### config.mk
export PLATFORM = asap7
export DESIGN_NAME = bridge_req_arbiter
export DESIGN_NICKNAME = d
export VERILOG_FILES = /design/src/rtl/bridge_req_arbiter.sv
export SDC_FILE = /design/constraint.sdc
export NUM_CORES = 1
export LEC_CHECK = 0
export BUFFER_PORTS_ARGS = -buffer_cell BUFx2_ASAP7_75t_R
export CAP_MARGIN = 15
export CORE_AREA = 0.8 0.8 41.8 42
export CORNER = BC
export DETAILED_ROUTE_END_ITERATION = 16
export DIE_AREA = 0 0 42.6 42.8
export PLACE_DENSITY_LB_ADDON = 0.25
export SYNTH_ARGS = -nofsm -noshare
export SYNTH_HDL_FRONTEND = slang
export SYNTH_SLANG_ARGS = --single-unit
### constraint.sdc
# times in ps, capacitances in fF
create_clock -name clk -period 350 [get_ports clk]
set_input_delay 0 -clock clk [delete_from_list [all_inputs] [get_ports clk]]
set_output_delay 0 -clock clk [all_outputs]
set_load 10 [all_outputs]
### src/rtl/bridge_req_arbiter.sv
// ---------------------------------------------------------------------------
// bridge_req_arbiter
//
// Purpose:
//    Arbitrates N core-side request channels onto the single request port of
//    the host bridge driver. Exactly one request is in flight at a time. The
//    winner is chosen by fixed priority (ch0 highest) or round-robin. Its
//    command word and parameters are registered at grant time. The driver's
//    result is returned to the winner with a one-cycle ch_done pulse. An
//    optional timeout aborts a request that the driver never completes.
//
// Ports:
//    clk          in   single clock, all logic on the rising edge
//    reset_n      in   asynchronous active-low reset
//    ch_valid     in   per-channel request, held high until that channel's ch_done
//    ch_word      in   per-channel command word, ch i at [i*WORD_W +: WORD_W]
//    ch_param     in   per-channel parameters, ch i at [i*PARAM_W +: PARAM_W]
//    ch_done      out  one-cycle completion pulse to the granted channel
//    ch_timeout   out  qualifies ch_done: request was aborted by the timeout
//    ch_result    out  result for the completing channel, held until next completion
//    grant_idx    out  index of the channel in flight
//    req_valid    out  request to the bridge driver
//    req_word     out  registered command word of the granted channel
//    req_param    out  registered parameters of the granted channel
//    req_done     in   driver completion pulse, req_result valid in the same cycle
//    req_result   in   driver result word
// ---------------------------------------------------------------------------
module bridge_req_arbiter #(
   parameter int NUM_CH      = 8,
   parameter int WORD_W      = 32,
   parameter int PARAM_W     = 96,
   parameter int RR_MODE     = 0,
   parameter int TIMEOUT_CYC = 0,
   localparam int IDX_W      = (NUM_CH > 1) ? $clog2(NUM_CH) : 1
) (
   input  logic                       clk,
   input  logic                       reset_n,
   input  logic [NUM_CH-1:0]          ch_valid,
   input  logic [NUM_CH*WORD_W-1:0]   ch_word,
   input  logic [NUM_CH*PARAM_W-1:0]  ch_param,
   output logic [NUM_CH-1:0]          ch_done,
   output logic                       ch_timeout,
   output logic [WORD_W-1:0]          ch_result,
   output logic [IDX_W-1:0]           grant_idx,
   output logic                       req_valid,
   output logic [WORD_W-1:0]          req_word,
   output logic [PARAM_W-1:0]         req_param,
   input  logic                       req_done,
   input  logic [WORD_W-1:0]          req_result
);

   localparam logic [1:0] ST_IDLE   = 2'd0;
   localparam logic [1:0] ST_ACTIVE = 2'd1;
   localparam logic [1:0] ST_DONE   = 2'd2;

   localparam int             CNT_W    = (TIMEOUT_CYC > 1) ? $clog2(TIMEOUT_CYC) : 1;
   localparam logic [CNT_W-1:0] CNT_LAST = (TIMEOUT_CYC > 0) ? CNT_W'(TIMEOUT_CYC - 1) : '0;

   logic [1:0]          r_state;
   logic [IDX_W-1:0]    r_grant;
   logic [IDX_W-1:0]    r_rrPtr;
   logic [WORD_W-1:0]   r_word;
   logic [PARAM_W-1:0]  r_param;
   logic [WORD_W-1:0]   r_result;
   logic                r_timeout;
   logic [CNT_W-1:0]    r_count;

   logic [NUM_CH-1:0]   w_hiMask;
   logic [NUM_CH-1:0]   w_pickSet;
   logic [IDX_W-1:0]    w_winner;
   logic                w_anyValid;
   logic                w_expired;
   logic [NUM_CH-1:0]   w_doneVec;

   // Winner selection. Round-robin is a two-pass search: first the
   // requesters strictly above the last granted index, and if none of those
   // are set, all requesters from ch0 upward. That gives the NUM_CH-1 -> 0 wrap.
   // Fixed priority always uses the second pass. The descending loop leaves
   // the lowest set index in w_winner.
   always_comb begin
      w_hiMask = '0;
      for (int k = 0; k < NUM_CH; k++) begin
         w_hiMask[k] = ch_valid[k] && (k > int'(r_rrPtr));
      end
      w_pickSet = ((RR_MODE != 0) && (w_hiMask != '0)) ? w_hiMask : ch_valid;
      w_winner  = '0;
      for (int k = NUM_CH - 1; k >= 0; k--) begin
         if (w_pickSet[k]) begin
            w_winner = IDX_W'(k);
         end
      end
   end

   assign w_anyValid = |ch_valid;
   assign w_expired  = (TIMEOUT_CYC > 0) && (r_count == CNT_LAST);

   // Request lifecycle: grant in IDLE, wait for the driver (or the timeout)
   // in ACTIVE, and spend one cycle in DONE to pulse ch_done. The RR pointer
   // only moves in DONE. A request lost to reset therefore never counts as served.
   always_ff @(posedge clk or negedge reset_n) begin
      if (!reset_n) begin
         r_state   <= ST_IDLE;
         r_grant   <= '0;
         r_rrPtr   <= IDX_W'(NUM_CH - 1);
         r_word    <= '0;
         r_param   <= '0;
         r_result  <= '0;
         r_timeout <= 1'b0;
         r_count   <= '0;
      end else begin
         case (r_state)
            ST_IDLE: begin
               if (w_anyValid) begin
                  r_grant <= w_winner;
                  r_word  <= ch_word[w_winner*WORD_W +: WORD_W];
                  r_param <= ch_param[w_winner*PARAM_W +: PARAM_W];
                  r_count <= '0;
                  r_state <= ST_ACTIVE;
               end
            end
            ST_ACTIVE: begin
               r_count <= r_count + 1'b1;
               // A driver completion takes precedence over a simultaneous expiry.
               if (req_done) begin
                  r_result  <= req_result;
                  r_timeout <= 1'b0;
                  r_state   <= ST_DONE;
               end else if (w_expired) begin
                  r_result  <= '1;
                  r_timeout <= 1'b1;
                  r_state   <= ST_DONE;
               end
            end
            ST_DONE: begin
               r_rrPtr <= r_grant;
               r_state <= ST_IDLE;
            end
            default: begin
               r_state <= ST_IDLE;
            end
         endcase
      end
   end

   // The completion pulse is decoded from the state register. It stays one-hot
   // and drops as soon as reset is asserted.
   always_comb begin
      w_doneVec = '0;
      if (r_state == ST_DONE) begin
         w_doneVec[r_grant] = 1'b1;
      end
   end

   assign ch_done    = w_doneVec;
   assign ch_timeout = r_timeout;
   assign ch_result  = r_result;
   assign grant_idx  = r_grant;
   assign req_valid  = (r_state == ST_ACTIVE);
   assign req_word   = r_word;
   assign req_param  = r_param;

endmodule
---- Word level (Yosys, flattened, before mapping) ----
Cells that the tools add are included.
W data, S select, Z words.
operators by class
  $mul .................................... 1
  order comparisons ....................... 2
  equal/unequal tests ..................... 4
  shift operators ......................... 2
  mux-type cells .......................... 16
  reductions and logical operators ........ 6
operators with widths
  cell                   number
  $shiftx A768 B11 Y96   1
  $shiftx A256 B9 Y32    1
  $mux W32               1
  $mux W3                8
  $mux W8                1
  $reduce_or A8 Y1       1
  $reduce_and A2 Y1      3
  $mul A3 B2 Y5 const B  1
  $lt A3 B4 Y1 const B   1
  $mux W2                2
  $pmux W2 S2            1
  $demux W1 S3           1
  $ge A3 B1 Y1 const B   1
  $eq A2 B1 Y1 const B   1
  $eq A2 B2 Y1 const B   1
  $logic_not A2 Y1       1
  $mux W1                2
  $ne A2 B1 Y1 const B   1
  $ne A2 B2 Y1 const B   1
  $logic_and A1 B1 Y1    1
word-level totals
  register bits after elaboration ......... 166
  bits of input ports ..................... 1067
  output and inout port bits .............. 173
  logic and storage cells ................. 37

---- Logic depth before layout (Yosys ltp) ----
  depth after elaboration ................. 10
  gate-level depth with buffers ........... 9
  gate-level depth less buffers ........... 6

---- Least setup slack after synthesis ----
No wires, ideal clock.
  path kind ............................... register to register
  start ................................... reg r_state[1]
  end ..................................... reg r_param[81] (netlist: req_param[81])
  library setup time ...................... 15.0 ps
  arrival time ............................ 180.3 ps
  required time ........................... 335.0 ps
  slack ................................... 154.7 ps
  cell stages (with the launch flop) ...... 8
  path buffers ............................ 2
  clock period less this slack ............ 195.3 ps
  path through ............................ DFFASRHQNx1 NAND2x1 AOI21x1 AND3x2 BUFx6f BUFx3 AND4x1 AO221x1
on the way
  word-level cells in the longest chain between the ends .. 2
ends and longest elaborated chain
  item                                RTL line  text
  start, declared                     59        logic [1:0] r_state;
  start signal, assigned              102       r_state <= ST_IDLE;
  start signal, assigned              118       r_state <= ST_ACTIVE;
  start signal, assigned              127       r_state <= ST_DONE;
  $logic_not A2 Y1                    111       case (r_state)
  $reduce_and A2 Y1 (no source line)  -
  end signal, assigned                116       r_param <= ch_param[w_winner*PARAM_W +: PARAM_W];
  end, declared                       63        logic [PARAM_W-1:0] r_param;
Every way passes these cells.
A chain may end at the register's enable or synchronous reset.

---- Worst setup path after layout ----
  start ................................... reg r_state[1]
  end ..................................... reg r_param[67] (netlist: req_param[67])
Same word-level chain as after synthesis.

==> flow_metrics.env <==
export IMPL_outcome="finished, final reports clean"
export IMPL_die_area_um2=1820
export IMPL_dr_pass1_iters=6
export IMPL_ys_types=31
export IMPL_worst_slew_pin_slew_ps=257
export IMPL_grt_util_all_layers_pct=11.1
export IMPL_fillers=8463
export IMPL_final_cells=5184
export IMPL_finalSetupViolations=0
export IMPL_rsz0062_at_grt="no"
export IMPL_maxCapViolations=0
export IMPL_ys_top_cells_by_count="357 x AO221x1, 340 x AND2x2, 230 x AO21x1"
export IMPL_grt_max_degree=78
export IMPL_post_cts_setup_buffer_count=0
export IMPL_synth_main_ff_cell="DFFASRHQNx1"
export IMPL_regArea_um2=62.5
export IMPL_startpoint_type="flip-flop"
export IMPL_postCtsHoldBufs=757
export IMPL_min_delay_path_class="primary input to flip-flop"
export IMPL_root_buffer="BUFx8"
export IMPL_start_util_pct=14.8
export IMPL_synthCells=2114
export IMPL_reg2reg_depth=9
export IMPL_avgRoutedWirePerCell_um=3.45
export IMPL_grt_pass1_vias=31100
export IMPL_drive_gt1_share_pct=69.3
export IMPL_yosysMostFrequentCell="AO221x1"
export IMPL_core_um2=1680
export IMPL_timing_fmax_ghz=3.27
export IMPL_ant_nets=0
export IMPL_drc_errors=0
export IMPL_worstPathMaxFanout=15
export IMPL_path_clk_slew_ps=14
export IMPL_worst_ep_required_time_ps=401
export IMPL_h_tree_depth=4
export IMPL_reg2reg_from="r_state[1]$_DFFE_PN0P_"
export IMPL_synth_area_um2=250
export IMPL_grt_busiest_layer="M2"
export IMPL_diodes=0
export IMPL_post_place_cells=3748
export IMPL_cts_tree="built"
export IMPL_detail_route_wirelength_um=17900
export IMPL_yosysWarnings=1
export IMPL_drv_slew=0
export IMPL_areaGrowthSynthToFinish_pct=85.4
export IMPL_fin_total_pwr_w=0.00743
export IMPL_synth_top_cells_by_area="DFFASRHQNx1 25%, AO221x1 21%, AND2x2 12%, AO21x1 8.1%, BUFx2 6.5%"
export IMPL_reg2reg_to="req_param[67]$_DFFE_PN0P_"
export IMPL_clk_latency_ps=69
export IMPL_synth_top_area_share_pct=25.1
export IMPL_cts_buffer_depth=2
export IMPL_grt_use_m3_pct=20.2
export IMPL_fin_crit_sh_pct=87.3
export IMPL_powerDensity_nw_per_um2=16000
export IMPL_cts_resized=0
export IMPL_io_pins=1240
export IMPL_syn_avg_cell_area_um2=0.118
export IMPL_grt_pass1_wl_um=23100
export IMPL_via_count=36900
export IMPL_min_path_cells=6
export IMPL_hold_path_end="req_param[2]$_DFFE_PN0P_"
export IMPL_path_class="flip-flop to flip-flop"
export IMPL_dp_hpwl_um=14000
export IMPL_skew_ps=6.52
export IMPL_cts_sinks=165
export IMPL_cp_end_kind="flip-flop"
export IMPL_fin_nets=5857
export IMPL_min_from="ch_param[2]"
export IMPL_multi_input_area_um2=160
export IMPL_p_leak_nw=260
export IMPL_synth_seq_cells=165
export IMPL_async_flop_share_pct=100
export IMPL_gp_congestion=0.652
export IMPL_port_buffers=1238
export IMPL_ys_seq_area_share_pct=25.1
export IMPL_crit_arrival_ps=356
export IMPL_fin_tns_setup_ps=0
export IMPL_vdd_drop_max_mv=5.03
export IMPL_relSlewSlack_pct=19.8
export IMPL_viasPerCell=7.13
export IMPL_dpl_instance_area_um2=351
export IMPL_cts_buffers=17
export IMPL_use_m4_pct=6.54
export IMPL_rrSetupSlack_ps=44
export IMPL_hold_viol=0
export IMPL_grt_overflow_total=0
export IMPL_use_m2_pct=23.1
export IMPL_yosysTopAreaCell="DFFASRHQNx1"
export IMPL_drtIter0Drc=1356
export IMPL_rows=152
export IMPL_die_h_um=42.8
export IMPL_die_x_um=42.6
export IMPL_timing_final_crit_period_ps=306
export IMPL_final_area_um2=463
==> worst max-delay path by stage <==
stage,startpoint,endpoint,cells past startpoint
2_1_floorplan,r_state[1]$_DFFE_PN0P_,req_param[81]$_DFFE_PN0P_,7
3_3_place_gp,ch_valid[1],req_param[74]$_DFFE_PN0P_,7
3_5_place_dp,ch_valid[4],req_param[57]$_DFFE_PN0P_,9
4_1_cts,r_state[1]$_DFFE_PN0P_,req_param[67]$_DFFE_PN0P_,8
5_1_grt,r_state[1]$_DFFE_PN0P_,req_param[67]$_DFFE_PN0P_,9
6_report,r_state[1]$_DFFE_PN0P_,req_param[67]$_DFFE_PN0P_,9
==> critical path, cell delays in order (launching register included) <==
cell and delay (ps):
DFFASRHQNx1 53, NAND2x1 18, AOI21x1 28, AND3x2 50, BUFx3 36, AND4x1 26, BUFx2 13, AO221x1 14
BUFx2 14, BUFx2 12
==> power by group <==
group          leakage (nW)  internal (W)  switching (W)
Combinational           234       0.00229        0.00284
Sequential             19.0       0.00123       0.000146
Clock                  7.07      0.000494       0.000430
==> cell usage in the layout (no fill, tap or decap), drive strengths merged <==
| cell | synthesis | routed |
|---|---|---|
| OA21 | 120 | 120 |
| AO221 | 357 | 357 |
| AOI21 | 3 | 3 |
| OR5 | 1 | 1 |
| NAND2 | 3 | 3 |
| DFFASRHQN | 165 | 165 |
| INV | 171 | 177 |
| OR3 | 150 | 150 |
| OA211 | 45 | 45 |
| OR4 | 1 | 1 |
| NAND3 | 1 | 1 |
| AO222 | 9 | 9 |
| NOR2 | 36 | 36 |
| AO21 | 239 | 239 |
| AND4 | 76 | 76 |
| BUF | 260 | 2770 |
| AND2 | 340 | 340 |
| AO32 | 9 | 9 |
| AND3 | 114 | 114 |
| TIEHI | 1 | 165 |
| OAI21 | 1 | 1 |
| CKINVDC | 0 | 9 |
| TIELO | 1 | 1 |
| OA22 | 9 | 9 |
| OR2 | 2 | 2 |
==> through the flow <==
step	hold slack, ps	utilization (%)	setup WS (ps)
CTS	-36.7	24.7	62.7
global placement	14.8	20.8	75.9
floorplan	-16.9	-	155
global route	0.0455	27.5	34.9
detailed placement	15.0	20.9	79.0
finish	3.91	27.5	44.5
==> kinds of logic (layout without fill, tap and decap cells) <==
family / Yosys count / after routing / synth area share [%]
buffers and inverters: 431 / 2956 / 10.9
AO/OA/AOI/OAI: 792 / 792 / 38.1
AND/OR/NAND/NOR: 724 / 724 / 25.9
flip-flops: 165 / 165 / 25.1
other: 2 / 166 / 0.0351
==> final cells by class <==
type,instances,share of cell area [%]
clock buffers,17,1.15
clock inverters,15,0.804
inverters,171,1.62
multi-input cells,1516,34.6
flip-flops and latches,165,13.5
well taps,381,2.40
tie cells,166,1.57
repair buffers,2753,44.4
==> sequential cells by signal, indices dropped and copies added, names as in the netlist <==
name and cells:
ch_result 32, grant_idx 3, r_state 2, req_param 96, req_word 32
==> metal layers <==
layer	routed length [um]	part of all wire [%]
M6	7	0.039
M3	7750	43
M2	6170	34
M7	3	0.017
M4	2720	15
M5	1240	6.9
No activity file was read; power rests on OpenSTA's default activity.
